**config.mk**
```make
export PLATFORM = asap7
export DESIGN_NAME = mdr_mem_unit
export DESIGN_NICKNAME = d
export VERILOG_FILES = /design/src/rtl/mdr_mem_unit.sv
export SDC_FILE = /design/constraint.sdc
export NUM_CORES = 1
export LEC_CHECK = 0
export BUFFER_PORTS_ARGS = -buffer_cell BUFx3_ASAP7_75t_R
export CAP_MARGIN = 25
export CELL_PAD_IN_SITES_DETAIL_PLACEMENT = 0
export CELL_PAD_IN_SITES_GLOBAL_PLACEMENT = 2
export CORE_MARGIN = 1
export CORE_UTILIZATION = 30
export CORNER = TC
export CTS_CLUSTER_DIAMETER = 15
export DETAILED_ROUTE_END_ITERATION = 10
export PLACE_DENSITY = 0.95
export SLEW_MARGIN = 20
export SYNTH_ARGS = -nofsm -noshare
export SYNTH_HDL_FRONTEND = slang
export SYNTH_SLANG_ARGS = --single-unit
```
**constraint.sdc**
```tcl
# times in ps, capacitances in fF
create_clock -name clock -period 628 [get_ports clock]
set_clock_uncertainty 10 [all_clocks]
set_input_delay 0 -clock clock [delete_from_list [all_inputs] [get_ports clock]]
set_output_delay 0 -clock clock [all_outputs]
set_load 10 [all_outputs]
```
**src/rtl/mdr_mem_unit.sv**
```systemverilog
// MAR/MDR stage driving single-word req/ack RAM transactions; done pulses the cycle after mem_ack; busy locks out bus loads.
// Build option MEM_TIMEOUT_EN: abort after TIMEOUT ack-less cycles and raise sticky err; otherwise wait on mem_ack forever.
module mdr_mem_unit #(
  parameter int ADDR_W  = 9,
  parameter int DATA_W  = 32,
  parameter int TIMEOUT = 15
) (
  input  logic              clock,
  input  logic              clear,
  input  logic [DATA_W-1:0] BusMuxOut,
  input  logic              MARin,
  input  logic              MDRin,
  input  logic              Read,
  input  logic              Write,
  input  logic [DATA_W-1:0] mem_rdata,
  input  logic              mem_ack,
  output logic [ADDR_W-1:0] mem_addr,
  output logic [DATA_W-1:0] mem_wdata,
  output logic              mem_req,
  output logic              mem_we,
  output logic [DATA_W-1:0] MDRdataOut,
  output logic              busy,
  output logic              done,
  output logic              err
);

  localparam logic [1:0] IDLE = 2'd0;
  localparam logic [1:0] RD   = 2'd1;
  localparam logic [1:0] WR   = 2'd2;
  localparam logic [1:0] DONE = 2'd3;

  logic [1:0]        state;
  logic [ADDR_W-1:0] mar;
  logic [DATA_W-1:0] mdr;
  logic              accept;
  logic              in_xact;
  logic              timeout_hit;

  // DONE accepts new commands exactly like IDLE so transactions can run back to back
  assign accept  = (state == IDLE) || (state == DONE);
  assign in_xact = (state == RD) || (state == WR);

`ifdef MEM_TIMEOUT_EN
  localparam int CNT_W = $clog2(TIMEOUT + 1);

  logic [CNT_W-1:0] wait_cnt;
  logic             err_q;

  // an ack in the final waiting cycle still completes normally
  assign timeout_hit = in_xact && !mem_ack && (wait_cnt == CNT_W'(TIMEOUT - 1));

  always_ff @(posedge clock) begin
    if (clear) begin
      wait_cnt <= '0;
      err_q    <= 1'b0;
    end else begin
      if (!in_xact) begin
        wait_cnt <= '0;
      end else if (!mem_ack) begin
        wait_cnt <= wait_cnt + CNT_W'(1);
      end
      if (timeout_hit) begin
        err_q <= 1'b1;
      end
    end
  end

  assign err = err_q;
`else
  logic unused_timeout;

  assign unused_timeout = (TIMEOUT == 0);
  assign timeout_hit    = 1'b0;
  assign err            = 1'b0;
`endif

  always_ff @(posedge clock) begin
    if (clear) begin
      state <= IDLE;
      mar   <= '0;
      mdr   <= '0;
    end else begin
      case (state)
        IDLE, DONE: begin
          if (MARin) begin
            mar <= BusMuxOut[ADDR_W-1:0];
          end
          if (MDRin && !Read) begin
            mdr <= BusMuxOut;
          end
          if (Read) begin
            state <= RD;
          end else if (Write) begin
            state <= WR;
          end else begin
            state <= IDLE;
          end
        end
        RD: begin
          if (mem_ack) begin
            mdr   <= mem_rdata;
            state <= DONE;
          end else if (timeout_hit) begin
            state <= IDLE;
          end
        end
        WR: begin
          if (mem_ack) begin
            state <= DONE;
          end else if (timeout_hit) begin
            state <= IDLE;
          end
        end
        default: state <= IDLE;
      endcase
    end
  end

  // every handshake output is a pure decode of registered state
  assign mem_req    = in_xact;
  assign mem_we     = (state == WR);
  assign busy       = in_xact;
  assign done       = (state == DONE);
  assign mem_addr   = mar;
  assign mem_wdata  = mdr;
  assign MDRdataOut = mdr;

endmodule

```
==> Yosys cells after proc, flatten, opt, wreduce, memory -nomap -nowiden <==
Cells that the tools add are included.
{ "totals": {"output_inout_bits": 78, "regBits": 43, "inputBits": 71} }
{ "op_classes": {"muxes": 7, "eq_ne": 6, "reduce_logical": 9} }
{ "ops": {"columns": ["cell", "count"], "rows": [
  ["$mux W32", 2],
  ["$pmux W32 S2", 1],
  ["$mux W2", 3],
  ["$eq A2 B2 Y1 const B", 2],
  ["$ne A2 B2 Y1 const B", 2],
  ["$pmux W2 S2", 1],
  ["$reduce_or A2 Y1", 2],
  ["$reduce_and A3 Y1", 1],
  ["$eq A2 B1 Y1 const B", 1],
  ["$logic_not A2 Y1", 1],
  ["$ne A2 B1 Y1 const B", 1],
  ["$reduce_and A2 Y1", 1],
  ["$reduce_bool A2 Y1", 1],
  ["$logic_and A1 B1 Y1", 1],
  ["$logic_not A1 Y1", 1],
  ["$logic_or A1 B1 Y1", 1]
]} }

==> Depth between registers and ports, before layout <==
Gate-level depths: netlist of the first run.
{ "depth": {"ltp_word": 4, "ltp_mapped": 6, "mapped_depth_nobuf": 4} }

==> Worst setup path after synthesis of the first run <==
No wires, ideal clock.
{ "synth_path": {"path_type": "flip-flop to output port", "startpoint": "register state[1]", "endpoint": "output mem_req", "arrival_ps": 250.1, "path_slack_ps": 367.9, "required_time_ps": 618.0, "path_buffers": 3, "stages_incl_launch_ff": 6, "path_cell_list": "DFFHQNx1 BUFx6f XNOR2x2 BUFx2 INVx1 BUFx2"} }
{ "synth_between": {"elab_chain_cells": 2, "elab_cells_between_ends": 3, "classes_between": "eq/ne: 2; reduce/logical: 1"} }
{ "synth_rtl": {"columns": ["element", "line", "text"], "rows": [
  ["start, declared", "32", "logic [1:0] state;"],
  ["start signal, assigned", "79", "state <= IDLE;"],
  ["start signal, assigned", "92", "state <= RD;"],
  ["start signal, assigned", "94", "state <= WR;"],
  ["$eq A2 B1 Y1 or $eq A2 B2 Y1 (tied branches)", "41", "assign in_xact = (state == RD) || (state == WR);"],
  ["$logic_or A1 B1 Y1 (*)", "41", null],
  ["end, declared", "19", "output logic mem_req,"]
]} }
Mark *: on every way between the ends. The rest lies on a longest branch, timed or not.

==> Final worst setup path of the first run <==
{ "layout_path": {"startpoint": "register state[1]", "endpoint": "register mdr[27], in the netlist MDRdataOut[27]"} }
{ "layout_between": {"elab_chain_cells": 4, "elab_cells_between_ends": 9, "classes_between": "eq/ne: 4; mux: 1; reduce/logical: 4"} }
{ "layout_rtl": {"columns": ["element", "line", "text"], "rows": [
  ["$eq A2 B2 Y1 or $logic_not A2 Y1 (tied branches)", "83", "case (state)"],
  ["$reduce_or A2 Y1", "83", null],
  ["$ne A2 B2 Y1 (no source line) or $reduce_bool A2 Y1 (tied branches)", null, null],
  ["$reduce_and A3 Y1 (no source line)", null, null],
  ["end signal, assigned", "89", "mdr <= BusMuxOut;"],
  ["end signal, assigned", "101", "mdr <= mem_rdata;"],
  ["end, declared", "34", "logic [DATA_W-1:0] mdr;"]
]} }
Parallel ways exist; a longest one is shown, timed or not.
A chain may end at the register's enable or synchronous reset.

==> reports/qor.txt, run 1 <==
Number of buffers inserted by hold repair at cts: 104
Number of max-slew violations in the final report: 0
Length of the first detailed-routing pass in iterations: 4
Clock transition time at the flip-flop clock pins of the worst setup and hold paths: 26 ps
Final-stage net count: 638
Post-synth top area cell: DFFHQNx1_ASAP7_75t_R
Cell-by-cell trace of the critical path: BUFx3 -> NAND2x1 -> BUFx3 -> AOI21x1 -> BUFx2 -> AOI211x1 -> BUFx2
Sequential element share of the synthesized area: 0.3261
Cell Count, Final, Fillers Out: 650
Critical Path Start Type: register
Synth-to-Final Area Change: 58.48%
Resized Gates After CTS: 0
Post-CTS setup buffers: 0
Total stage count of the critical path: 7
Peak supply drop: 0.002828 V
Fraction of synthesized cell area in xor and xnor cells: 0.004171
Number of nets with antenna violations after routing: 0
Worst Path Arrival: 462 ps
Fraction of synthesized cell area taken by the top area cell type: 0.3261
Clock tree from TritonCTS: done
Number of instances on the worst hold path: 3
RSZ-0062 raised after global routing: no
Post-detail-place hpwl: 784.2 um
Clock latency of the later-clocked register in the worst-skew pair: 57 ps
FMAX: 2353 MHz
Reg2reg path depth: 7
Proportion of power drawn by the clock network: 0.144
Critical Path Sink Type: register
Cell type of the slowest stage on the worst timing path: NAND2x1_ASAP7_75t_R
Post-Route Utilization: 0.4877
Violated checks: negative hold slack
Post-detailed-placement cell area: 48.84 um2
Worst-case headroom to the max-slew limit: 0.3697
Post-place setup slack: 246.7 ps
Die width: 13.32 um
Type of the worst setup path: register to register
Static Leak: 55.61 nW
Num Clock Sinks: 43
Simple-gate portion of the synthesized area: 0.1680
Combinational share of power: 0.564
Post-synthesis area per instance: 0.1213 um2
Number of clock buffers inserted by TritonCTS: 5
Switching part of the total power: 0.4376
Class of the most critical hold timing path: input pin to register
Final setup margin: 203.0 ps
Synthesized-area fraction occupied by ao, oa, aoi and oai cells: 0.3117
Outcome: complete, but fails checks
Largest net degree at the start of global routing: 35
Wire length per cell after detailed routing: 1.706 um
Max Cap Violations: 0
Design internal power: 197.4 uW
Crit path buf inv count: 4
Die extent in y: 13.32 um
First-pass GRT wire length: 1679 um
Adder-Cell Fraction of Synth Area: 0
Slew of the pin with the lowest slew margin: 201.7 ps
Clock root cell: BUFx4_ASAP7_75t_R
Final clock period utilization by the worst path: 0.6767
Effective utilization at floorplan: 0.3077
Hold Worst Slack: -1.142 ps
Total standard cell area after synthesis: 38.45 um2
Placed insts: 488
Power per cell area: 5763 nW/um2
DRC violation count after routing: 0
Total chip power: 351.2 uW
Global router's overall resource usage: 0.07319
Kind of cell with the highest combined delay on the critical path: buffers and inverters
Gate count of the mapped netlist: 317
Net count after synthesis: 388
Number of global-route vias before repair: 3,581
H-tree levels: 2
Site row count: 41
Syn. warnings: 1
Vias per cell: 5.826
Number of diodes: 0
Final setup violation count: 0
Total wire length after detailed routing: 1109 um
Largest driver fanout on the critical path: 27
Number of violations reported at the end of detailed-routing iteration 0: 68
Setup total negative slack: 0 ps
Max incr delay on CP: 106 ps
Share of final-layout standard cells stronger than drive strength 1: 0.5827
Post-route cell area: 60.93 um2
Die ar.: 177.4 um2
Switching power: 153.7 uW
Clock Tree Buf Depth: 2
Final weighted congestion in routability-driven placement: 0.5224
Main combinational cell family by area after synthesis: compound AO/OA/AOI/OAI gates
Top area cells in the synthesized netlist: DFFHQNx1_ASAP7_75t_R 33%, AND3x1_ASAP7_75t_R 15%, AOI211x1_ASAP7_75t_R 15%, AOI21x1_ASAP7_75t_R 9.7%, BUFx2_ASAP7_75t_R 8.9%
Total overflow reported by the global router: 0
Vias after detailed routing: 3,787
Placeable core region: 124.9 um2
Power share of the sequential group: 0.292
Number of distinct library cells after synthesis: 19
Required time of the worst setup path: 665 ps
Boundary Pins: 149
Filler cell count in the final layout: 670
Final hold violation count: 2
Input/output buffers: 147
FF+latch count, synth: 43
Final period demand of the worst path: 425.0 ps
[metal layers]
metal  part of all wire  global-route usage  wire, um
M2                 0.35              0.1529       390
M3                 0.47              0.1401       518
M4                 0.10             0.02730       112
M5                0.078             0.04082        87
M6                    0                   0         0
M7                    0                   0         0
[cells in the mapped netlist]
master                number
OA21x2_ASAP7_75t_R         2
NAND2x1_ASAP7_75t_R        3
INVx1_ASAP7_75t_R         49
OA211x2_ASAP7_75t_R       10
OR2x2_ASAP7_75t_R          1
AND3x1_ASAP7_75t_R        65
DFFHQNx1_ASAP7_75t_R      43
AO211x2_ASAP7_75t_R        1
BUFx6f_ASAP7_75t_R         8
NAND2x2_ASAP7_75t_R        1
XNOR2x2_ASAP7_75t_R        1
BUFx2_ASAP7_75t_R         47
AND2x2_ASAP7_75t_R         2
AOI211x1_ASAP7_75t_R      32
TIELOx1_ASAP7_75t_R        1
OR3x2_ASAP7_75t_R          1
AOI21x1_ASAP7_75t_R       32
AO21x1_ASAP7_75t_R        12
BUFx3_ASAP7_75t_R          6
[state kept, by name, indices dropped and copies added, names as in the netlist]
name        count
mem_addr        9
state           2
MDRdataOut     32
[tightest hold or removal path, delay by kind of cell]
kind,cells,cell delay (ps)
buf+inv,2,60
compound gates,1,19
[layout by cell type, fill, tap and decap left out]
cell,count
AND2x2_ASAP7_75t_R,2
AND3x1_ASAP7_75t_R,65
AO211x2_ASAP7_75t_R,1
AO21x1_ASAP7_75t_R,12
AOI211x1_ASAP7_75t_R,32
AOI21x1_ASAP7_75t_R,32
BUFx10_ASAP7_75t_R,1
BUFx2_ASAP7_75t_R,156
BUFx3_ASAP7_75t_R,150
BUFx4_ASAP7_75t_R,5
DFFHQNx1_ASAP7_75t_R,43
INVx1_ASAP7_75t_R,49
NAND2x1_ASAP7_75t_R,3
NAND2x2_ASAP7_75t_R,1
OA211x2_ASAP7_75t_R,10
OA21x2_ASAP7_75t_R,2
OR2x2_ASAP7_75t_R,1
OR3x2_ASAP7_75t_R,1
TIELOx1_ASAP7_75t_R,1
XNOR2x2_ASAP7_75t_R,1
[layout make-up]
cell class	instances	area, um2	share of cell area
Clock buffer	8	0.8602	0.01412
Inverter	49	2.143	0.03518
Multi-Input combinational cell	163	18.60	0.3053
Sequential cell	43	12.54	0.2058
Tap cell	82	2.391	0.03924
Tie cell	1	0.04374	0.0007179
Timing Repair Buffer	304	24.35	0.3996
[power groups by stage]
stage,sequential (mW),clock [mW],combinational (mW)
6_report,0.103,0.0505,0.198
5_1_grt,0.103,0.0535,0.205
4_1_cts,0.103,0.0505,0.190
3_5_place_dp,0.106,0,0.172
3_3_place_gp,0.106,0,0.171
2_1_floorplan,0.104,0,0.142
[worst paths after layout]
path	startpoint	end	slack [ps]
worst max-delay path	state[1]	MDRdataOut[27]	203
worst min-delay path	clear	MDRdataOut[8]	-1
worst min register to register	MDRdataOut[7]	MDRdataOut[7]	82
worst max register to register	state[1]	MDRdataOut[27]	203
[cells by family (layout without fill, tap and decap cells)]
logic type | Yosys count | count (layout)
other | 1 | 1
flip-flops | 43 | 43
buffers and inverters | 110 | 361
XOR/XNOR | 1 | 1
AO/OA/AOI/OAI | 89 | 89
AND/OR/NAND/NOR | 73 | 73
Note: power is estimated with default switching activity, not from simulation.
==> run 2, diff against run 1 <==
--- a/config.mk
+++ b/config.mk
@@ -10,11 +10,11 @@
 export CELL_PAD_IN_SITES_DETAIL_PLACEMENT = 0
 export CELL_PAD_IN_SITES_GLOBAL_PLACEMENT = 2
 export CORE_MARGIN = 1
-export CORE_UTILIZATION = 30
+export CORE_UTILIZATION = 28
 export CORNER = TC
 export CTS_CLUSTER_DIAMETER = 15
 export DETAILED_ROUTE_END_ITERATION = 10
-export PLACE_DENSITY = 0.95
+export PLACE_DENSITY = 0.93
 export SLEW_MARGIN = 20
 export SYNTH_ARGS = -nofsm -noshare
 export SYNTH_HDL_FRONTEND = slang
==> constraint.sdc (replaced) <==
# times in ps, capacitances in fF
create_clock -name clock -period 415 [get_ports clock]
set_clock_uncertainty 10 [all_clocks]
set_input_delay 0 -clock clock [delete_from_list [all_inputs] [get_ports clock]]
set_output_delay 0 -clock clock [all_outputs]
set_load 10 [all_outputs]
==> run 2 against run 1 <==
The flow still finishes with violations (negative hold slack). Critical path depth fell by 3. Clock power up 48%. Sequential cell count is the same. Clock-buffer cell count unchanged. Sequential power rose by 50%. Cell area grew 0.43%. Via count fell by 0.74%. Die area grew 6.1%. Maximum frequency rose by 19%. Final cell count increased by 0.77%.
==> reports/qor.txt, run 2 (synthesized netlist as in run 1, its figures left out) <==
Outcome: complete, but fails checks
Violated checks: negative hold slack
Number of global-route vias before repair: 3,696
Vias after detailed routing: 3,759
H-tree levels: 2
Site row count: 43
Die ar.: 188.2 um2
Num Clock Sinks: 43
Number of instances on the worst hold path: 3
Input/output buffers: 147
Final period demand of the worst path: 356.0 ps
Effective utilization at floorplan: 0.2839
Global router's overall resource usage: 0.06562
Endpoint of the lowest-slack register-to-register path: MDRdataOut[6]
Total wire length after detailed routing: 1016 um
First-pass GRT wire length: 1643 um
Required time of the worst setup path: 457 ps
Internal reg-to-reg setup slack: 59 ps
Placeable core region: 135.4 um2
Worst Path Arrival: 398 ps
Number of buffers inserted by hold repair at cts: 104
DRC violation count after routing: 0
Clock latency of the later-clocked register in the worst-skew pair: 56 ps
Vias per cell: 5.739
Worst-case headroom to the max-slew limit: 0.4625
Number of flip-flops under the largest register name: 32
Wire length per cell after detailed routing: 1.551 um
Final hold violation count: 7
Type of the worst setup path: register to register
Power per cell area: 8643 nW/um2
Final weighted congestion in routability-driven placement: 0.5305
Slew of the pin with the lowest slew margin: 172.0 ps
Share of final-layout standard cells stronger than drive strength 1: 0.5835
Number of max-slew violations in the final report: 0
Final-stage net count: 639
Class of the most critical hold timing path: input pin to register
Setup total negative slack: 0 ps
Static Leak: 55.90 nW
Synth-to-Final Area Change: 59.16%
Post-CTS setup buffers: 0
RSZ-0062 raised after global routing: no
Total overflow reported by the global router: 0
Startpoint of the most critical setup path: state[0]
Commonest non-fill, non-tap cells in the layout: 156 x BUFx2_ASAP7_75t_R, 150 x BUFx3_ASAP7_75t_R, 65 x AND3x1_ASAP7_75t_R
Total chip power: 528.9 uW
Clock Tree Buf Depth: 2
Length of the first detailed-routing pass in iterations: 3
Final clock period utilization by the worst path: 0.8578
Die extent in y: 13.72 um
Final setup violation count: 0
Clock transition time at the flip-flop clock pins of the worst setup and hold paths: 24 ps
Clock root cell: BUFx4_ASAP7_75t_R
Most common cell after layout, fill and taps aside: BUFx2_ASAP7_75t_R
Clock tree from TritonCTS: done
Number of nets with antenna violations after routing: 0
Largest net degree at the start of global routing: 38
Worst flop-to-flop path startpoint: state[0]
Die width: 13.72 um
Critical Path Sink Type: register
Max Cap Violations: 0
Largest driver fanout on the critical path: 33
Boundary Pins: 149
Hold Worst Slack: -8.513 ps
Number of diodes: 0
Resized Gates After CTS: 0
Post-detail-place hpwl: 742.9 um
Reg2reg path depth: 4
FMAX: 2809 MHz
Peak supply drop: 0.002353 V
Number of clock buffers inserted by TritonCTS: 5
Worst setup path endpoint: MDRdataOut[6]
Number of violations reported at the end of detailed-routing iteration 0: 45
Critical Path Start Type: register
-- run 2: changes by cell type in the layout (fill, tap and decap cells not counted), sizes merged --
| cell | delta |
|---|---|
| BUF | +1 |
-- run 2: layer usage --
| metal | global-route usage | wire [um] | up-vias |
|---|---|---|---|
| M3 | 0.1258 | 465 | 225 |
| M4 | 0.02560 | 85 | 98 |
| M5 | 0.03672 | 84 | 0 |
| M1 | - | - | 1538 |
| M2 | 0.1343 | 381 | 1898 |
| M7 | 0 | 0 | - |
| M6 | 0 | 0 | 0 |
-- run 2: worst max-delay path, stage by stage (launching register included) --
cell                  delay, ps
DFFHQNx1_ASAP7_75t_R         77
OR3x2_ASAP7_75t_R            83
NAND2x2_ASAP7_75t_R          94
AOI211x1_ASAP7_75t_R         37
BUFx2_ASAP7_75t_R            29
-- run 2: stage by stage --
step | utilization | instances | hold WS [ps] | setup WS (ps) | instance area [um2]
final | 0.4519 | 655 | -8.513 | 58.99 | 61.19
after global routing | 0.4519 | 655 | 1.970 | 47.62 | 61.19
after CTS | 0.4250 | 605 | -38.65 | 61.47 | 57.55
after detailed placement | 0.3626 | 493 | 21.49 | 90.15 | 49.11
after global placement | 0.3626 | 493 | 21.29 | 99.76 | 49.11
after floorplan | - | 317 | 4.455 | 154.9 | 38.45
-- run 2: worst min path at each step --
| stage | start | endpoint | slack (ps) |
|---|---|---|---|
| after floorplan | BusMuxOut[17] | MDRdataOut[17] | 4 |
| after global placement | BusMuxOut[24] | MDRdataOut[24] | 21 |
| after detailed placement | BusMuxOut[16] | MDRdataOut[16] | 21 |
| after CTS | BusMuxOut[31] | MDRdataOut[31] | -39 |
| after global routing | clear | MDRdataOut[16] | 2 |
| final | clear | MDRdataOut[8] | -9 |
-- run 2: cell type report --
| class | count | area, um2 |
|---|---|---|
| clock buffer | 8 | 0.8602 |
| fill | 726 | 74.23 |
| inverter | 49 | 2.143 |
| multi-input combinational | 163 | 18.60 |
| sequential | 43 | 12.54 |
| tap | 86 | 2.508 |
| tie | 1 | 0.04374 |
| timing repair buffer | 305 | 24.49 |
-- run 2: power breakdown --
| part | internal, mW | total (mW) | switching, mW |
|---|---|---|---|
| sequential | 0.146 | 0.154 | 0.00821 |
| clock | 0.0366 | 0.0746 | 0.0380 |
| combinational | 0.117 | 0.300 | 0.184 |
==> run 3, diff against run 2 <==
--- a/config.mk
+++ b/config.mk
@@ -5,16 +5,17 @@
 export SDC_FILE = /design/constraint.sdc
 export NUM_CORES = 1
 export LEC_CHECK = 0
+export ABC_AREA = 1
 export BUFFER_PORTS_ARGS = -buffer_cell BUFx3_ASAP7_75t_R
 export CAP_MARGIN = 25
 export CELL_PAD_IN_SITES_DETAIL_PLACEMENT = 0
 export CELL_PAD_IN_SITES_GLOBAL_PLACEMENT = 2
 export CORE_MARGIN = 1
-export CORE_UTILIZATION = 28
+export CORE_UTILIZATION = 26
 export CORNER = TC
 export CTS_CLUSTER_DIAMETER = 15
 export DETAILED_ROUTE_END_ITERATION = 10
-export PLACE_DENSITY = 0.93
+export PLACE_DENSITY = 0.89
 export SLEW_MARGIN = 20
 export SYNTH_ARGS = -nofsm -noshare
 export SYNTH_HDL_FRONTEND = slang
==> constraint.sdc (replaced) <==
# times in ps, capacitances in fF
create_clock -name clock -period 320 [get_ports clock]
set_clock_uncertainty 10 [all_clocks]
set_input_delay 0 -clock clock [delete_from_list [all_inputs] [get_ports clock]]
set_output_delay 0 -clock clock [all_outputs]
set_load 10 [all_outputs]
==> run 3 against run 2 <==
The run now ends clean. Setup slack worse by 51 ps. Maximum frequency is 14% higher. Combinational power is 40% higher. Sequential share of layout area is 1.5 points lower. Wire length is 5.9% lower. Non-clock buffer count is 9 lower. Largest cell class unchanged. Sequential power is 29% higher. Cell area is 7.8% higher. Clock-buffer cell count is 2 lower. Critical path depth is 3 higher. Sequential cell count stayed put. Core utilization is 4.4 points lower.
==> reports/qor.txt, run 3 <==
Number of diodes: 0
Total overflow reported by the global router: 0
Cell type of the slowest stage on the worst timing path: DFFHQNx1_ASAP7_75t_R
Wire length per cell after detailed routing: 1.343 um
Outcome: finished, final reports clean
Post-place setup slack: 32.60 ps
Number of distinct library cells after synthesis: 20
Largest driver fanout on the critical path: 64
Cell Count, Final, Fillers Out: 712
Combinational share of power: 0.566
Num Clock Sinks: 43
Final period demand of the worst path: 312.4 ps
Number of nets with antenna violations after routing: 0
Cell-by-cell trace of the critical path: AND2x2 -> OAI21x1 -> OAI21x1 -> BUFx10 -> AND2x4 -> BUFx2 -> NOR2x2
Post-detail-place hpwl: 720.8 um
Final setup margin: 7.570 ps
Fraction of synthesized cell area taken by the top area cell type: 0.2956
Number of max-slew violations in the final report: 0
Sequential element share of the synthesized area: 0.2956
Switching power: 327.5 uW
Boundary Pins: 149
M4 routed wirelength: 95 um
Final weighted congestion in routability-driven placement: 0.5391
RSZ-0062 raised after global routing: no
DRC violation count after routing: 0
Most Crowded Layer GR: M3
Worst Path Arrival: 348 ps
Routing usage on M3: 0.1153
Critical Path Sink Type: register
Slew of the pin with the lowest slew margin: 107.1 ps
Proportion of power drawn by the clock network: 0.165
Post-synth top area cell: DFFHQNx1_ASAP7_75t_R
Global router's overall resource usage: 0.05391
Number of violations reported at the end of detailed-routing iteration 0: 10
Power per cell area: 11,230 nW/um2
FMAX: 3201 MHz
Synth-to-Final Area Change: 55.59%
Effective utilization at floorplan: 0.2623
Type of the worst setup path: register to register
Commonest non-fill, non-tap cells in the layout: 149 x BUFx3_ASAP7_75t_R, 144 x BUFx2_ASAP7_75t_R, 76 x INVx1_ASAP7_75t_R
Placed insts: 560
M4 track utilization from global routing: 0.02639
Number of flip-flops under the largest register name: 32
H-tree levels: 2
Placeable core region: 161.7 um2
Final hold violation count: 0
Syn. warnings: 1
Clock Tree Buf Depth: 2
Switching part of the total power: 0.4419
Largest net degree at the start of global routing: 65
Top flip-flop cell by instance count after synthesis: DFFHQNx1_ASAP7_75t_R
Max incr delay on CP: 89 ps
Number of instances on the worst hold path: 6
Class of the most critical hold timing path: input pin to register
Most common cell after layout, fill and taps aside: BUFx3_ASAP7_75t_R
Reg2reg path depth: 7
Most common cell on crit path: OAI21x1_ASAP7_75t_R
Worst flop-to-flop path startpoint: state[1]
Number of clock buffers inserted by TritonCTS: 5
Total routed wire length on the M2 layer: 309 um
Post-synthesis area per instance: 0.1159 um2
Final clock period utilization by the worst path: 0.9763
Clock tree from TritonCTS: done
Net count after synthesis: 437
Fraction of M2 tracks used by global routing: 0.09633
Post-synth top cells: 77 x INVx1_ASAP7_75t_R, 44 x BUFx2_ASAP7_75t_R, 43 x DFFHQNx1_ASAP7_75t_R
Design internal power: 413.5 uW
Top-count cell post-synth: INVx1_ASAP7_75t_R
Top area cells in the synthesized netlist: DFFHQNx1_ASAP7_75t_R 30%, OAI21x1_ASAP7_75t_R 12%, NOR2x2_ASAP7_75t_R 11%, INVx1_ASAP7_75t_R 7.9%, OA21x2_ASAP7_75t_R 7.9%
Post-route cell area: 65.99 um2
Startpoint of the most critical setup path: state[1]
Clock root cell: BUFx4_ASAP7_75t_R
Die width: 14.77 um
Clock latency of the later-clocked register in the worst-skew pair: 58 ps
Vias per cell: 5.024
Asr flop ratio synth: 0
Number of global-route vias before repair: 3,720
Total wire length after detailed routing: 956 um
Total standard cell area after synthesis: 42.41 um2
Length of the first detailed-routing pass in iterations: 2
Die extent in y: 14.77 um
Vias after detailed routing: 3,577
Peak supply drop: 0.002469 V
FF+latch count, synth: 43
Gate count of the mapped netlist: 366
Post-CTS setup buffers: 0
Final setup violation count: 0
Required time of the worst setup path: 356 ps
Share of final-layout standard cells stronger than drive strength 1: 0.6602
M3 Routed Length: 481 um
Worst-case headroom to the max-slew limit: 0.6652
Input/output buffers: 147
Start point of the worst min-delay path: mem_rdata[2]
Post-detailed-placement cell area: 54.33 um2
Clock transition time at the flip-flop clock pins of the worst setup and hold paths: 30 ps
Final-stage net count: 688
Static Leak: 63.37 nW
Site row count: 47
First-pass GRT wire length: 1529 um
Critical Path Start Type: register
Setup total negative slack: 0 ps
Die ar.: 218.2 um2
Power share of the sequential group: 0.269
Max Cap Violations: 0
## run 3: changes by cell type after synthesis, sizes merged, moves of 9 or more
cell	change
AND2	+31
AND3	-63
OA211	-10
BUF	-9
AO21	-12
NAND2	+30
AOI211	-32
INV	+29
NOR2	+35
AOI21	-22
OA21	+31
OAI21	+42
## run 3: critical path: cells and delay by family, from the launching register on
kind                   cells  cell delay (ps)
flip-flops                 1               89
buffers and inverters      2               63
AO/OA/AOI/OAI              2               32
AND/OR/NAND/NOR            3               87
## run 3: through the flow
step	power (mW)	hold WS (ps)	utilization
floorplan	0.5153	-15.29	-
global placement	0.5800	5.821	0.3359
detailed placement	0.5823	5.916	0.3359
CTS	0.7393	-22.09	0.3958
global route	0.7650	0.4326	0.4080
finish	0.7410	1.534	0.4080
## run 3: path summary, 6_finish.rpt
| check | end | slack [ps] |
|---|---|---|
| hold / removal | MDRdataOut[2] | 2 |
| setup reg to reg | MDRdataOut[22] | 8 |
| setup / recovery | MDRdataOut[22] | 8 |
| hold reg to reg | mem_addr[8] | 59 |
## run 3: power groups by stage
stage | logic (mW) | clock network [mW] | registers (mW)
2_1_floorplan | 0.311 | 0 | 0.204
5_1_grt | 0.435 | 0.130 | 0.200
6_report | 0.420 | 0.122 | 0.199
3_5_place_dp | 0.376 | 0 | 0.206
3_3_place_gp | 0.374 | 0 | 0.206
4_1_cts | 0.413 | 0.127 | 0.199
## run 3: cells by family after synthesis
family,count (synthesis),synth area share
AO/OA/AOI/OAI,85,0.2224
XOR/XNOR,1,0.003781
buffers and inverters,130,0.1825
flip-flops,43,0.2956
other,1,0.001031
AND/OR/NAND/NOR,106,0.2946
## run 3: area by class of cell
| type | count | area [um2] |
|---|---|---|
| Fill cell | 817 | 95.73 |
| Timing Repair Buffer | 296 | 23.98 |
| Multi-Input combinational cell | 192 | 22.09 |
| Sequential cell | 43 | 12.54 |
| Inverter | 78 | 3.441 |
| Tap cell | 94 | 2.741 |
| Clock buffer | 6 | 0.9477 |
| Clock inverter | 2 | 0.2041 |
| Tie cell | 1 | 0.04374 |
## run 3: routing by layer
metal  up-vias  share of wire
M7           -              0
M2        1747           0.32
M3         190           0.50
M5           0          0.073
M6           0              0
M1        1556              -
M4          84          0.099
## run 3: repair_timing
item	in CTS	in global routing
setup endpoints to repair	0	2
hold buffers	117	27
resized for setup	0	1
hold endpoints to repair	43	13
